[src/rtl/aes_pkg.sv]
// Shared AES helpers: GF(2^8) arithmetic, the 128-bit state type and the
// MixColumns FSM encoding.
package aes_pkg;

  typedef logic [0:127] aes_state_t;

  typedef enum logic [1:0] {
    IDLE = 2'd0,
    BUSY = 2'd1,
    DONE = 2'd2
  } mc_state_e;

  // Row-0 coefficients, one nibble each, most significant nibble multiplies a0.
  localparam logic [15:0] MC_FWD_COEF = 16'h2311;
  localparam logic [15:0] MC_INV_COEF = 16'hebd9;

  function automatic logic [7:0] xtime(input logic [7:0] b);
    return {b[6:0], 1'b0} ^ (b[7] ? 8'h1b : 8'h00);
  endfunction

  // Multiply by any constant below 16, built from repeated xtime.
  function automatic logic [7:0] gf_mul_const(input logic [7:0] b, input logic [3:0] c);
    logic [7:0] x2;
    logic [7:0] x4;
    logic [7:0] x8;
    x2 = xtime(b);
    x4 = xtime(x2);
    x8 = xtime(x4);
    return ({8{c[0]}} & b) ^ ({8{c[1]}} & x2) ^ ({8{c[2]}} & x4) ^ ({8{c[3]}} & x8);
  endfunction

endpackage

[src/rtl/mix_single_column.sv]
// Combinational MixColumns of one 32-bit column (row 0 in bits [31:24]).
// With MIXCOL_INV_EN defined an inv input selects InvMixColumns.
module mix_single_column
  import aes_pkg::*;
(
  input  logic [31:0] col_in,
`ifdef MIXCOL_INV_EN
  input  logic        inv,
`endif
  output logic [31:0] col_out
);

  logic [15:0] coef;

  always_comb begin
    coef = MC_FWD_COEF;
`ifdef MIXCOL_INV_EN
    if (inv) coef = MC_INV_COEF;
`endif
  end

  // Each output row uses the row-0 coefficients rotated right by the row index.
  always_comb begin
    logic [7:0] acc;
    col_out = '0;
    for (int i = 0; i < 4; i++) begin
      acc = 8'h00;
      for (int j = 0; j < 4; j++) begin
        acc = acc ^ gf_mul_const(col_in[31-8*j -: 8], coef[12-4*((j-i+4)%4) +: 4]);
      end
      col_out[31-8*i -: 8] = acc;
    end
  end

endmodule

[src/rtl/mix_columns_iter.sv]
// Iterative AES MixColumns: one column per cycle, five cycles per block.
// Defining MIXCOL_INV_EN adds the inv port and InvMixColumns.
module mix_columns_iter
  import aes_pkg::*;
(
  input  logic         clk,
  input  logic         rst_n,
  input  logic         in_valid,
  output logic         in_ready,
  input  logic [0:127] in_state,
`ifdef MIXCOL_INV_EN
  input  logic         inv,
`endif
  output logic         out_valid,
  input  logic         out_ready,
  output logic [0:127] out_state
);

  // Handshake: a transfer happens on a rising edge where valid and ready are
  // both high; a producer holds valid and its data stable until that edge.

  mc_state_e  state_q, state_d;
  logic [1:0] col_q, col_d;
  aes_state_t blk_q, blk_d;
  aes_state_t res_q, res_d;
  logic [31:0] col_in, col_out;
  logic        accept;
`ifdef MIXCOL_INV_EN
  logic        inv_q, inv_d;
`endif

  assign in_ready  = (state_q == IDLE) | ((state_q == DONE) & out_ready);
  assign accept    = in_valid & in_ready;
  assign out_valid = (state_q == DONE);
  assign out_state = res_q;
  assign col_in    = blk_q[{col_q, 5'b0} +: 32];

  mix_single_column u_col (
    .col_in  (col_in),
`ifdef MIXCOL_INV_EN
    .inv     (inv_q),
`endif
    .col_out (col_out)
  );

  always_comb begin
    state_d = state_q;
    col_d   = col_q;
    blk_d   = blk_q;
    res_d   = res_q;
`ifdef MIXCOL_INV_EN
    inv_d   = inv_q;
`endif
    case (state_q)
      IDLE, DONE: begin
        if (accept) begin
          blk_d   = in_state;
`ifdef MIXCOL_INV_EN
          inv_d   = inv;
`endif
          col_d   = 2'd0;
          state_d = BUSY;
        end else if (state_q == DONE && out_ready) begin
          state_d = IDLE;
        end
      end
      BUSY: begin
        res_d[{col_q, 5'b0} +: 32] = col_out;
        col_d = col_q + 2'd1;
        if (col_q == 2'd3) state_d = DONE;
      end
      default: state_d = IDLE;
    endcase
  end

  always_ff @(posedge clk) begin
    if (!rst_n) begin
      state_q <= IDLE;
      col_q   <= 2'd0;
      blk_q   <= '0;
      res_q   <= '0;
`ifdef MIXCOL_INV_EN
      inv_q   <= 1'b0;
`endif
    end else begin
      state_q <= state_d;
      col_q   <= col_d;
      blk_q   <= blk_d;
      res_q   <= res_d;
`ifdef MIXCOL_INV_EN
      inv_q   <= inv_d;
`endif
    end
  end

endmodule

[config.mk]
export PLATFORM = ihp-sg13g2
export DESIGN_NAME = mix_columns_iter
export DESIGN_NICKNAME = d
export VERILOG_FILES = /design/src/rtl/aes_pkg.sv /design/src/rtl/mix_single_column.sv /design/src/rtl/mix_columns_iter.sv
export SDC_FILE = /design/constraint.sdc
export NUM_CORES = 1
export LEC_CHECK = 0
export ABC_AREA = 1
export BUFFER_PORTS_ARGS = -buffer_cell sg13g2_buf_2
export CAP_MARGIN = 20
export CELL_PAD_IN_SITES_DETAIL_PLACEMENT = 0
export CELL_PAD_IN_SITES_GLOBAL_PLACEMENT = 1
export CORE_ASPECT_RATIO = 1.5
export CORE_MARGIN = 35
export CORE_UTILIZATION = 35
export CTS_BUF_LIST = sg13g2_buf_4
export DETAILED_ROUTE_END_ITERATION = 12
export GPL_TIMING_DRIVEN = 0
export PLACE_DENSITY = 0.79
export SETUP_SLACK_MARGIN = 0.5
export SLEW_MARGIN = 20
export SYNTH_ARGS = -nofsm -noshare
export SYNTH_HDL_FRONTEND = slang
export SYNTH_SLANG_ARGS = --single-unit
export TNS_END_PERCENT = 10
[constraint.sdc]
create_clock -name clk -period 3.32 [get_ports clk]
set_clock_uncertainty 0.1 [all_clocks]
set_input_delay 0.664 -clock clk [delete_from_list [all_inputs] [get_ports clk]]
set_output_delay 0.664 -clock clk [all_outputs]
set_load 0.1 [all_outputs]
== After elaboration in Yosys (flattened, before gate mapping) ==
Cells that the tools add are included.

* Bits of input ports: 132
* Output and inout bits: 130
* Register bits: 260

* Multiplexer cells: 11
* Bitwise operators: 24
* Equal/unequal tests: 6
* Reduce and logical (&&, ||, !) cells: 7
* Add/sub/neg operators: 2
* Shifts and indexed selects: 3

{| class="wikitable"
|+ Operators with widths
! operator !! count
|-
| 8-bit bitwise XOR || 20
|-
| 129-bit by 9-bit variable shift with 128-bit output, first input constant || 1
|-
| 128-bit by 8-bit variable part select with 129-bit output || 1
|-
| 129-bit by 9-bit variable part select with 128-bit output || 1
|-
| 128-bit bitwise mux || 1
|-
| 5-bit 2-to-1 mux || 4
|-
| 8-bit negator with 9-bit output || 1
|-
| 2-bit 2-to-1 mux || 4
|-
| 7-bit inverter with 8-bit output || 1
|-
| 2-bit case mux with 2 select lines || 2
|-
| 2-bit AND reduction || 3
|-
| 2-bit == test, second input constant || 2
|-
| 2-bit inequality test, second input constant || 2
|-
| 3-bit inequality test, second input constant || 1
|-
| 2-bit by 1-bit adder with 2-bit output, second input constant || 1
|-
| 1-bit AND || 2
|-
| 2-bit by 1-bit == test with 1-bit output, second input constant || 1
|-
| 2-bit zero test || 1
|-
| 2-bit nonzero test || 1
|-
| 2-bit OR reduction || 1
|-
| 1-bit logical AND || 1
|-
| 1-bit OR || 1
|}

== Logic depth before layout (Yosys ltp) ==
Gate-level depths: netlist (run 1).

* Word-level depth: 10
* Gate-level depth with buffers: 16
* Depth with buffers taken out: 14

== Modules after synthesis ==
Synthesis (run 1) repeated with hierarchy kept, for this count alone.

* Cell total of the unflattened synthesis: 1621
* Area total of the unflattened synthesis: 24945.7 um^2

{| class="wikitable"
|+ By module, submodules not included
! module !! seq. area each (um^2) !! area an instance (um^2) !! cells each !! times used
|-
| mix_columns_iter || 12737.1 || 21159.0 || 1259 || 1
|-
| mix_single_column || 0.0 || 3786.7 || 362 || 1
|}

== Worst setup path after synthesis (run 1) ==
No wires, ideal clock.

* Path type: input to register
* Start point: input port out_ready
* End point: register blk_q[0]
* Slack: 1.082 ns
* Arrival time: 2.012 ns
* Buffers on the path: 3
* Stages: 8
* Setup time: 0.126 ns
* Cells stage by stage: inv_1 -> a21oi_1 -> nand2_1 -> buf_1 -> buf_1 -> buf_1 -> o21ai_1 -> a21oi_1

* Longest elaborated chain between the ends: 4

{| class="wikitable"
|+ RTL lines
! element !! RTL line !! RTL
|-
| from (decl) || mix_columns_iter.sv:15 || <nowiki>input logic out_ready,</nowiki>
|-
| 1-bit AND || mix_columns_iter.sv:32 || <nowiki>assign in_ready = (state_q == IDLE) | ((state_q == DONE) & out_ready);</nowiki>
|-
| 1-bit OR || mix_columns_iter.sv:32 ||
|-
| via in_ready || mix_columns_iter.sv:9 || <nowiki>output logic in_ready,</nowiki>
|-
| 1-bit AND || mix_columns_iter.sv:33 || <nowiki>assign accept = in_valid & in_ready;</nowiki>
|-
| 2-bit AND reduction (no line) || -- ||
|-
| to (signal assigned) || mix_columns_iter.sv:88 || <nowiki>blk_q <= blk_d;</nowiki>
|-
| to (decl) || mix_columns_iter.sv:24 || <nowiki>aes_state_t blk_q, blk_d;</nowiki>
|}

The timed path passes the listed nets, and every way through them passes these cells.
A chain may end at the register's enable or synchronous reset.

== Worst setup path after layout (run 1) ==
* Start point: register col_q[0]
* End point: register res_q[90], in the netlist out_state[37]

* Longest elaborated chain between the ends: 10

{| class="wikitable"
|+ RTL lines
! element !! RTL line !! RTL
|-
| from (decl) || mix_columns_iter.sv:23 || <nowiki>logic [1:0] col_q, col_d;</nowiki>
|-
| from (signal assigned) || mix_columns_iter.sv:87 || <nowiki>col_q <= col_d;</nowiki>
|-
| 7-bit inverter with 8-bit output (implied by the code) * || mix_columns_iter.sv:36, mix_columns_iter.sv:68 ||
|-
| 128-bit by 8-bit variable part select with 129-bit output || mix_columns_iter.sv:36 || <nowiki>assign col_in = blk_q[{col_q, 5'b0} +: 32];</nowiki>
|-
| 5-bit 2-to-1 mux (on tied branches) || -- ||
|-
| 8-bit bitwise XOR (on tied branches) || -- ||
|-
| 8-bit bitwise XOR || aes_pkg.sv:29 || <nowiki>return ({8{c[0]}} & b) ^ ({8{c[1]}} & x2) ^ ({8{c[2]}} & x4) ^ ({8{c[3]}} & x8);</nowiki>
|-
| 8-bit bitwise XOR (3 in series) || mix_single_column.sv:29 || <nowiki>acc = acc ^ gf_mul_const(col_in[31-8*j -: 8], coef[12-4*((j-i+4)%4) +: 4]);</nowiki>
|-
| 129-bit by 9-bit variable part select with 128-bit output || mix_columns_iter.sv:68 || <nowiki>res_d[{col_q, 5'b0} +: 32] = col_out;</nowiki>
|-
| 128-bit bitwise mux * || mix_columns_iter.sv:68 ||
|-
| to (signal assigned) || mix_columns_iter.sv:89 || <nowiki>res_q <= res_d;</nowiki>
|-
| to (decl) || mix_columns_iter.sv:25 || <nowiki>aes_state_t res_q, res_d;</nowiki>
|}

Every way passes the cells marked *; elsewhere a longest branch is shown, timed or not.

==> results of run 1 <==
==> cell families (layout without fill, tap and decap cells) <==
group	Yosys count	count (layout)	share of synthesized area, %
compound gates	498	498	17.1
xor+xnor	71	71	3.90
buf+inv	306	768	9.43
flops	260	260	48.2
other cells	1	260	0.0275
simple gates	707	707	21.3
==> layer usage <==
layer	routed length, um	track usage (%)	vias up	part of all wire (%)
Metal1	-	-	7307	-
Metal2	45600	24.6	6934	51
Metal3	37500	14.2	615	42
Metal4	6810	0.772	6	7.6
Metal5	59	0	-	0.066
==> worst register-to-register path, stage by stage (launching register included) <==
cell and delay, ns:
sg13g2_dfrbpq_1 0.22, sg13g2_buf_16 0.09, sg13g2_buf_1 0.20, sg13g2_nor2_2 0.26
sg13g2_buf_8 0.14, sg13g2_buf_1 0.22, sg13g2_nand2_1 0.20, sg13g2_nand2_1 0.11
sg13g2_nor2_1 0.08, sg13g2_buf_8 0.09, sg13g2_buf_1 0.20, sg13g2_xor2_1 0.15
sg13g2_nand2_1 0.06, sg13g2_nand2_1 0.06, sg13g2_nand2_1 0.04, sg13g2_nand2_1 0.27
sg13g2_a21oi_1 0.13
==> placed cells by master (no fill, tap or decap) <==
master / instances
sg13g2_xor2_1: 6
sg13g2_dfrbpq_1: 260
sg13g2_buf_4: 63
sg13g2_buf_2: 268
sg13g2_nand2_2: 60
sg13g2_inv_8: 1
sg13g2_buf_16: 5
sg13g2_nor2_1: 150
sg13g2_xnor2_1: 65
sg13g2_a221oi_1: 1
sg13g2_nand2b_1: 5
sg13g2_nor2_2: 23
sg13g2_nand3_1: 82
sg13g2_inv_1: 205
sg13g2_tiehi: 260
sg13g2_buf_1: 192
sg13g2_nand2_1: 364
sg13g2_inv_4: 5
sg13g2_inv_2: 7
sg13g2_a21oi_1: 244
sg13g2_buf_8: 22
sg13g2_o21ai_1: 253
sg13g2_nor2b_1: 9
sg13g2_nor3_1: 14
==> flip-flops by register name, indices dropped and copies added, names as in the netlist <==
signal     flops
blk_q        128
col_q          2
out_state    128
state_q        2
==> path summary, 6_finish.rpt <==
| path | to | cells past startpoint | slack, ns |
|---|---|---|---|
| max | out_state[37] | 16 | 0.61 |
| min | blk_q[89] | 2 | 0.19 |
| max reg2reg | out_state[37] | 16 | 0.61 |
| min reg2reg | blk_q[89] | 2 | 0.19 |
==> stage by stage <==
stage	cell area [um^2]	utilization (%)	hold WS [ns]	cells	worst slack, ns
after detailed placement	31400	42.2	0.181	2472	0.392
final	32500	43.6	0.192	2564	0.607
after global placement	30700	41.1	0.179	2362	1.06
after floorplan	28300	-	0.166	2102	1.08
after CTS	32500	43.6	0.195	2561	0.380
after global routing	32500	43.6	0.209	2564	0.408
==> where the power goes <==
group | switching, mW | internal (mW)
clock | 0.828 | 0.671
sequential | 0.0718 | 4.45
combinational | 1.18 | 0.446
==> final cells by class <==
| type | count | area (um^2) |
|---|---|---|
| Multi-Input combinational cell | 1276 | 11200 |
| Timing Repair Buffer | 374 | 3210 |
| Buffer | 119 | 1450 |
| Sequential cell | 260 | 12700 |
| Fill cell | 4783 | 42000 |
| Clock buffer | 57 | 827 |
| Tie cell | 260 | 1890 |
| Clock inverter | 31 | 201 |
| Inverter | 187 | 1040 |
==> what timing repair did <==
action	in CTS	in global routing
pin swaps	1	1
resized for setup	0	3
setup buffers	1	1
hold buffers	0	0
setup endpoints to repair	12	49
==> metrics.json, run 1 <==
{
  "outcome": {
    "status": "finished, final reports clean"
  },
  "global_route": {
    "via_count_of_the_first_global_routing_pass": 14582,
    "grt_max_degree": 11,
    "grt_first_pass_wirelength_mm": 123,
    "grt_antenna_before_repair": 1,
    "groute.usage.overall_pct": 9.62,
    "global_route.overflow_total": 0
  },
  "setup_path": {
    "cells_along_the_critical_path": "buf_16 -> buf_1 -> nor2_2 -> buf_8 -> buf_1 -> nand2_1 -> nand2_1 -> nor2_1 -> buf_8 -> buf_1 -> xor2_1 -> nand2_1 -> nand2_1 -> nand2_1 -> nand2_1 -> a21oi_1",
    "crit_buf_inv": 6,
    "critPathRequiredTime_ns": 3.52,
    "worst_ep_arrival_time_ns": 2.91,
    "crit_family": "simple AND/OR/NAND/NOR gates",
    "cp-start-kind": "register",
    "cp-startpoint": "col_q[0]",
    "crit_top_cell": "sg13g2_nand2_1",
    "slowest_stage": "sg13g2_nand2_1",
    "worst_setup_path_class": "reg -> reg",
    "critical_path_peak_fanout": 8,
    "critPathCaptureType": "register",
    "max_stage_delay_ns": 0.27,
    "rr_startpoint": "col_q[0]"
  },
  "final_layout": {
    "final_net_count": 2663,
    "area_growth_syn_to_layout_pct": 23.2,
    "drive_gt1_share_pct": 17.7,
    "antennaDiodeCount": 0
  },
  "yosys": {
    "syn_avg_cell_area_um2": 14.3,
    "yosys.cell_count.top_type": "sg13g2_nand2_1",
    "synthesis.area_um2": 26400,
    "synth_top_area_share_pct": 48.2,
    "synth_cell_type_count": 24,
    "synth_seq_area_share_pct": 48.2,
    "ys_ff_latch": 260,
    "netlist_instances": 1843,
    "ys.flop_type": "sg13g2_dfrbpq_1",
    "synthesis.yosys.warnings": 1,
    "ys_top_cells_by_count": "sg13g2_nand2_1, sg13g2_dfrbpq_1, sg13g2_o21ai_1, sg13g2_a21oi_1, sg13g2_inv_1",
    "synth.top_cells.by_area": "sg13g2_dfrbpq_1, sg13g2_nand2_1, sg13g2_o21ai_1",
    "netlist.top_cell.by_area": "sg13g2_dfrbpq_1"
  },
  "sta": {
    "clock.fmax_mhz": 369,
    "finalHoldViolCount": 0,
    "drv_fanout": 0,
    "finalCriticalPeriod_ns": 2.71,
    "layout_worst_path_cycle_share_pct": 81.7,
    "final_max_slew_viol_count": 0,
    "slew_hr_pct": 83.4,
    "aggregate_negative_setup_slack_ns": 0,
    "rsz0062_at_grt": "yes",
    "report.final.setup_viol": 0,
    "pin_slew_with_the_least_headroom_to_its_limit_ns": 0.416
  },
  "clock_network": {
    "tritoncts": "built",
    "cts.htree.levels": 3,
    "cts.reportedPaths.clkPinSlew_ns": 0.05,
    "maximum_buffer_depth_of_the_clock_tree": 3,
    "cts_made_buffers": 53,
    "cts.sink_count": 260,
    "clk-insertion-delay-late_ns": 0.44,
    "clk_root_buffer_cell": "sg13g2_buf_4"
  },
  "power": {
    "peakVddDrop_mv": 7.31,
    "cellPowerDensity_nw_per_um2": 235,
    "leakage_nw": 2740,
    "post-layout-total-power_mw": 7.65
  },
  "place": {
    "dp_hpwl_mm": 76.5,
    "io_buffers": 260,
    "gpl.final_weighted_congestion": 0.550
  },
  "die": {
    "floorplan.io_pins": 262,
    "design.core.area_um2": 74600,
    "die-height_um": 406,
    "initial_utilization_pct": 35.4,
    "placement_rows": 88,
    "dieArea_um2": 120000,
    "fp.dieW_um": 294,
    "n_tap_cell": 0
  },
  "detailed_routing": {
    "routed_via_density": 5.80,
    "route.vias.total": 14862,
    "initialDrtViolationCount": 1142,
    "detail_route.drc_violations": 0,
    "route.final.wire_length_mm": 89.9,
    "drt_first_pass_iters": 5,
    "antenna_violating_nets_post_route": 0,
    "routed_len_inst_um": 35.1
  },
  "job": {
    "cap_viol_max_count": 0
  },
  "min_path": {
    "hold_start": "blk_q[89]",
    "timing.hold.worst.class": "reg -> reg"
  }
}
Note: power is estimated with default switching activity, not from simulation.
==> inputs of run 2 (changes only) <==
--- a/config.mk
+++ b/config.mk
@@ -16,7 +16,7 @@
 export CTS_BUF_LIST = sg13g2_buf_4
 export DETAILED_ROUTE_END_ITERATION = 12
 export GPL_TIMING_DRIVEN = 0
-export PLACE_DENSITY = 0.79
+export PLACE_DENSITY = 0.82
 export SETUP_SLACK_MARGIN = 0.5
 export SLEW_MARGIN = 20
 export SYNTH_ARGS = -nofsm -noshare
==> constraint.sdc (replaced) <==
create_clock -name clk -period 2.2 [get_ports clk]
set_clock_uncertainty 0.1 [all_clocks]
set_input_delay 0.44 -clock clk [delete_from_list [all_inputs] [get_ports clk]]
set_output_delay 0.44 -clock clk [all_outputs]
set_load 0.1 [all_outputs]
==> metrics.json, run 2 (same netlist as run 1, synthesis figures left out) <==
{
  "sta": {
    "rsz0062_at_grt": "yes",
    "finalWorstSetupSlack_ns": 0.343,
    "drv_fanout": 0,
    "clock.fmax_mhz": 538,
    "finalCriticalPeriod_ns": 1.86,
    "final_max_slew_viol_count": 0,
    "layout_worst_path_cycle_share_pct": 84.4,
    "report.final.setup_viol": 0,
    "slew_hr_pct": 87.2,
    "pin_slew_with_the_least_headroom_to_its_limit_ns": 0.320,
    "finalHoldViolCount": 0
  },
  "detailed_routing": {
    "detail_route.drc_violations": 0,
    "metal2Wirelength_mm": 47.6,
    "drt_first_pass_iters": 5,
    "route.final.wire_length_mm": 91.7,
    "metal3RoutedLength_mm": 37.6,
    "initialDrtViolationCount": 1276,
    "routed_len_inst_um": 34.6,
    "detail_route_metal4_wl_mm": 6.58,
    "routed_via_density": 5.75,
    "antenna_violating_nets_post_route": 0,
    "route.vias.total": 15240
  },
  "die": {
    "design.core.area_um2": 74600,
    "floorplan.io_pins": 262,
    "dieArea_um2": 120000,
    "initial_utilization_pct": 35.4,
    "n_tap_cell": 0,
    "fp.dieW_um": 294,
    "die-height_um": 406,
    "placement_rows": 88
  },
  "setup_path": {
    "critical_path_peak_fanout": 7,
    "worst_setup_path_class": "reg -> reg",
    "critPathCaptureType": "register",
    "worst_ep_arrival_time_ns": 2.07,
    "setup.reg_to_reg.worst_slack_ns": 0.34,
    "number_of_cell_instances_on_the_worst_register_to_register_path": 16,
    "critPathRequiredTime_ns": 2.42,
    "cp-start-kind": "register"
  },
  "global_route": {
    "grt_first_pass_wirelength_mm": 125,
    "via_count_of_the_first_global_routing_pass": 14684,
    "grt_antenna_before_repair": 0,
    "global_route.overflow_total": 0,
    "groute.usage.overall_pct": 9.79,
    "grt_max_degree": 9
  },
  "final_layout": {
    "final_net_count": 2753,
    "layout.cells.most_common": "sg13g2_nand2_1",
    "most-common-layout-cells": "sg13g2_nand2_1, sg13g2_buf_2, sg13g2_tiehi",
    "fillerInstances": 4610,
    "post-route-util_pct": 47.1,
    "antennaDiodeCount": 0,
    "drive_gt1_share_pct": 25.5,
    "area_growth_syn_to_layout_pct": 33.0,
    "area_of_the_multi_input_gates_um2": 11700,
    "regArea_um2": 12700
  },
  "min_path": {
    "hold-path-cell-count": 3,
    "timing.hold.worst.class": "in -> reg"
  },
  "clock_network": {
    "clk-insertion-delay-late_ns": 0.44,
    "clk_root_buffer_cell": "sg13g2_buf_4",
    "cts.reportedPaths.clkPinSlew_ns": 0.05,
    "tritoncts": "built",
    "maximum_buffer_depth_of_the_clock_tree": 3,
    "cts.sink_count": 260,
    "cts_made_buffers": 53,
    "cts.htree.levels": 3
  },
  "place": {
    "io_buffers": 260,
    "post-place-ws_ns": -0.652,
    "dp_hpwl_mm": 75.6,
    "gpl.final_weighted_congestion": 0.554
  },
  "outcome": {
    "status": "finished, final reports clean"
  },
  "power": {
    "cellPowerDensity_nw_per_um2": 344,
    "peakVddDrop_mv": 15.4,
    "leakage_nw": 2650
  },
  "job": {
    "cap_viol_max_count": 0
  }
}
-- run 2: changes by cell type in the layout (fill, tap and decap cells not counted), sizes merged --
| cell | before | now |
|---|---|---|
| buf | 550 | 640 |
| inv | 218 | 216 |
-- run 2: critical path: stages, from the launching register on --
cell             delay, ns
sg13g2_dfrbpq_2       0.20
sg13g2_buf_16         0.08
sg13g2_buf_16         0.07
sg13g2_buf_16         0.08
sg13g2_buf_16         0.07
sg13g2_buf_16         0.07
sg13g2_buf_16         0.07
sg13g2_buf_16         0.07
sg13g2_nand3_1        0.04
sg13g2_nand2_2        0.05
sg13g2_nor2_2         0.15
sg13g2_buf_2          0.13
sg13g2_xnor2_1        0.15
sg13g2_xnor2_1        0.14
sg13g2_nand2_1        0.08
sg13g2_nand2_2        0.09
sg13g2_a21oi_1        0.07
-- run 2: layer usage --
metal | global-route usage (%) | share of wire, %
Metal5 | 0 | 0.031
Metal4 | 0.856 | 7.2
Metal3 | 14.3 | 41
Metal2 | 25.1 | 52
-- run 2: metrics by stage --
step / instances / cell area, um^2 / setup TNS [ns] / hold WS (ns) / power (mW)
after floorplan: 2102 / 28300 / 0 / 0.166 / 8.40
after global placement: 2362 / 30700 / 0 / 0.177 / 9.20
after detailed placement: 2474 / 31500 / -43.80 / 0.181 / 9.32
after CTS: 2634 / 34700 / 0 / 0.0605 / 12.0
after global routing: 2652 / 35100 / 0 / 0.0235 / 12.5
final: 2652 / 35100 / 0 / 0.102 / 12.1
-- run 2: layout make-up --
class / instances / area share [%]
Multi-Input combinational cell: 1276 / 33.4
Tie cell: 260 / 5.37
Timing Repair Buffer: 464 / 14.5
Buffer: 119 / 4.54
Clock buffer: 57 / 2.36
Inverter: 187 / 2.96
Clock inverter: 29 / 0.532
Sequential cell: 260 / 36.3
-- run 2: timing repair --
item,4_1_cts,5_1_grt
pin swaps,76,42
setup buffers,74,18
hold buffers,0,0
setup endpoints to repair,200,203
endpoints found under the hold margin,0,0
resized for setup,220,63
-- run 2: worst paths after layout --
check                   to           from
min reg2reg      blk_q[52]      blk_q[52]
max reg2reg  out_state[76]       col_q[1]
max          out_state[76]       col_q[1]
min              blk_q[23]  in_state[104]
-- run 2: power breakdown --
group | total (mW) | internal (mW) | switching, mW
clock network | 2.30 | 1.01 | 1.29
registers | 6.82 | 6.72 | 0.106
logic | 2.95 | 1.03 | 1.92
==> inputs of run 3 (changes only) <==
--- a/config.mk
+++ b/config.mk
@@ -16,7 +16,7 @@
 export CTS_BUF_LIST = sg13g2_buf_4
 export DETAILED_ROUTE_END_ITERATION = 12
 export GPL_TIMING_DRIVEN = 0
-export PLACE_DENSITY = 0.82
+export PLACE_DENSITY = 0.79
 export SETUP_SLACK_MARGIN = 0.5
 export SLEW_MARGIN = 20
 export SYNTH_ARGS = -nofsm -noshare
==> constraint.sdc (replaced) <==
create_clock -name clk -period 1.73 [get_ports clk]
set_clock_uncertainty 0.1 [all_clocks]
set_input_delay 0.346 -clock clk [delete_from_list [all_inputs] [get_ports clk]]
set_output_delay 0.346 -clock clk [all_outputs]
set_load 0.1 [all_outputs]
==> metrics.json, run 3 (same netlist as run 1, synthesis figures left out) <==
{
  "detailed_routing": {
    "detail_route.drc_violations": 0,
    "routed_len_inst_um": 36.9,
    "route.vias.total": 16284,
    "initialDrtViolationCount": 1314,
    "route.final.wire_length_mm": 102,
    "detail_route_metal4_wl_mm": 9.58,
    "antenna_violating_nets_post_route": 0,
    "drt_first_pass_iters": 5,
    "metal3RoutedLength_mm": 40.5,
    "metal2Wirelength_mm": 51.9,
    "routed_via_density": 5.88
  },
  "min_path": {
    "hold_start": "in_state[46]",
    "min_to": "blk_q[81]",
    "hold-path-cell-count": 3,
    "timing.hold.worst.class": "in -> reg"
  },
  "final_layout": {
    "fillerInstances": 3853,
    "final_net_count": 2868,
    "drive_gt1_share_pct": 34.9,
    "instances_no_fill": 2769,
    "most-common-layout-cells": "sg13g2_tiehi, sg13g2_nand2_1, sg13g2_o21ai_1",
    "regArea_um2": 12900,
    "area_of_the_multi_input_gates_um2": 12200,
    "layout.cells.most_common": "sg13g2_tiehi",
    "area_growth_syn_to_layout_pct": 63.5,
    "antennaDiodeCount": 0
  },
  "global_route": {
    "grt_antenna_before_repair": 1,
    "grt_first_pass_wirelength_mm": 131,
    "grt_max_degree": 9,
    "global_route.overflow_total": 0,
    "via_count_of_the_first_global_routing_pass": 15307,
    "groute.usage.overall_pct": 10.2
  },
  "clock_network": {
    "cts.sink_count": 260,
    "cts.reportedPaths.clkPinSlew_ns": 0.05,
    "cts_made_buffers": 54,
    "tritoncts": "built",
    "clk_root_buffer_cell": "sg13g2_buf_4",
    "clk-insertion-delay-late_ns": 0.45,
    "cts.htree.levels": 3,
    "maximum_buffer_depth_of_the_clock_tree": 3
  },
  "die": {
    "dieArea_um2": 120000,
    "design.core.area_um2": 74600,
    "floorplan.io_pins": 262,
    "die-height_um": 406,
    "initial_utilization_pct": 35.4,
    "n_tap_cell": 0,
    "placement_rows": 88,
    "fp.dieW_um": 294
  },
  "outcome": {
    "status": "finished, violations left",
    "violations_in_the_final_reports": "negative setup slack"
  },
  "sta": {
    "finalHoldViolCount": 0,
    "report.final.setup_viol": 124,
    "slew_hr_pct": 87.9,
    "hold-worst-slack_ns": 0.0468,
    "drv_fanout": 0,
    "final_max_slew_viol_count": 0,
    "pin_slew_with_the_least_headroom_to_its_limit_ns": 0.302,
    "finalWorstSetupSlack_ns": -0.176,
    "layout_worst_path_cycle_share_pct": 110,
    "clock.fmax_mhz": 525,
    "rsz0062_at_grt": "yes",
    "finalCriticalPeriod_ns": 1.91
  },
  "setup_path": {
    "cp-start-kind": "register",
    "critical_path_peak_fanout": 8,
    "number_of_cell_instances_on_the_worst_register_to_register_path": 16,
    "setup.reg_to_reg.worst_slack_ns": -0.18,
    "worst_setup_path_class": "reg -> reg",
    "rr_startpoint": "col_q[0]",
    "critPathRequiredTime_ns": 1.94,
    "critPathCaptureType": "register",
    "worst_ep_arrival_time_ns": 2.12,
    "r2r-end": "out_state[19]"
  },
  "place": {
    "post-place-ws_ns": -1.06,
    "dp_cells": 2474,
    "io_buffers": 260,
    "gpl.final_weighted_congestion": 0.554,
    "dp_hpwl_mm": 77.9
  },
  "power": {
    "peakVddDrop_mv": 13.5,
    "leakage_nw": 2440,
    "cellPowerDensity_nw_per_um2": 376
  },
  "job": {
    "cap_viol_max_count": 0
  }
}
run 3: changes by cell type in the layout (fill, tap and decap cells not counted), sizes merged:
| cell | previous run | this run |
|---|---|---|
| buf | 640 | 653 |
| dlygate4sd3 | 0 | 101 |
| inv | 216 | 219 |
run 3: cell type report:
cell class	count	area share [%]
Buffer	119	5.15
Clock buffer	57	1.92
Clock inverter	32	0.479
Inverter	187	2.46
Multi-Input combinational cell	1276	28.1
Sequential cell	260	30.0
Tie cell	260	4.37
Timing Repair Buffer	578	27.5
run 3: per-stage QoR:
| step | area (um^2) | util (%) | setup TNS [ns] | power [mW] |
|---|---|---|---|---|
| after detailed placement | 31800 | 42.7 | -125.55 | 11.9 |
| after floorplan | 28700 | - | 0 | 10.7 |
| after global routing | 43200 | 57.9 | -21.78 | 16.8 |
| final | 43200 | 57.9 | -10.53 | 16.3 |
| after global placement | 31000 | 41.6 | -8.70 | 11.8 |
| after CTS | 37800 | 50.8 | -6.53 | 15.5 |
run 3: what timing repair did:
item / 4_1_cts / 5_1_grt
pin swaps: 122 / 114
gates resized for setup: 590 / 396
setup endpoints to repair: 388 / 366
setup buffers: 90 / 15
endpoints found under the hold margin: 32 / 69
hold buffers: 32 / 69
run 3: critical path, stage by stage, from the launching register on:
cell and delay (ns):
sg13g2_dfrbpq_2 0.21, sg13g2_buf_16 0.08, sg13g2_buf_16 0.08, sg13g2_nor2_2 0.11
sg13g2_buf_8 0.11, sg13g2_buf_16 0.07, sg13g2_nand2_2 0.10, sg13g2_nand2_2 0.07
sg13g2_nor2_2 0.05, sg13g2_buf_8 0.08, sg13g2_buf_16 0.08, sg13g2_nand2_2 0.04
sg13g2_nand2_2 0.14, sg13g2_xnor2_1 0.13, sg13g2_nand2_1 0.06, sg13g2_nand2_2 0.15
sg13g2_a21oi_2 0.10
run 3: where the power goes:
group / switching, mW / internal (mW)
Combinational: 2.55 / 1.96
Sequential: 0.213 / 8.58
Clock: 1.66 / 1.29
Total: 4.42 / 11.8
run 3: routing by layer:
layer	track usage (%)	up-vias	share of wire, %
Metal4	1.32	14	9.4
Metal1	-	7715	-
Metal3	14.8	854	40
Metal5	0	-	0.045
Metal2	25.9	7701	51
run 3: worst max-delay path by stage:
stage          startpoint            end  slack, ns  depth (start not counted)
6_report         col_q[0]  out_state[19]      -0.18                         16
3_3_place_gp     col_q[1]  out_state[38]      -0.25                         15
5_1_grt          col_q[0]  out_state[19]      -0.28                         16
4_1_cts          col_q[0]  out_state[44]      -0.12                         17
2_1_floorplan   out_ready      blk_q[59]       0.28                          8
3_5_place_dp     col_q[0]  out_state[38]      -1.06                         17
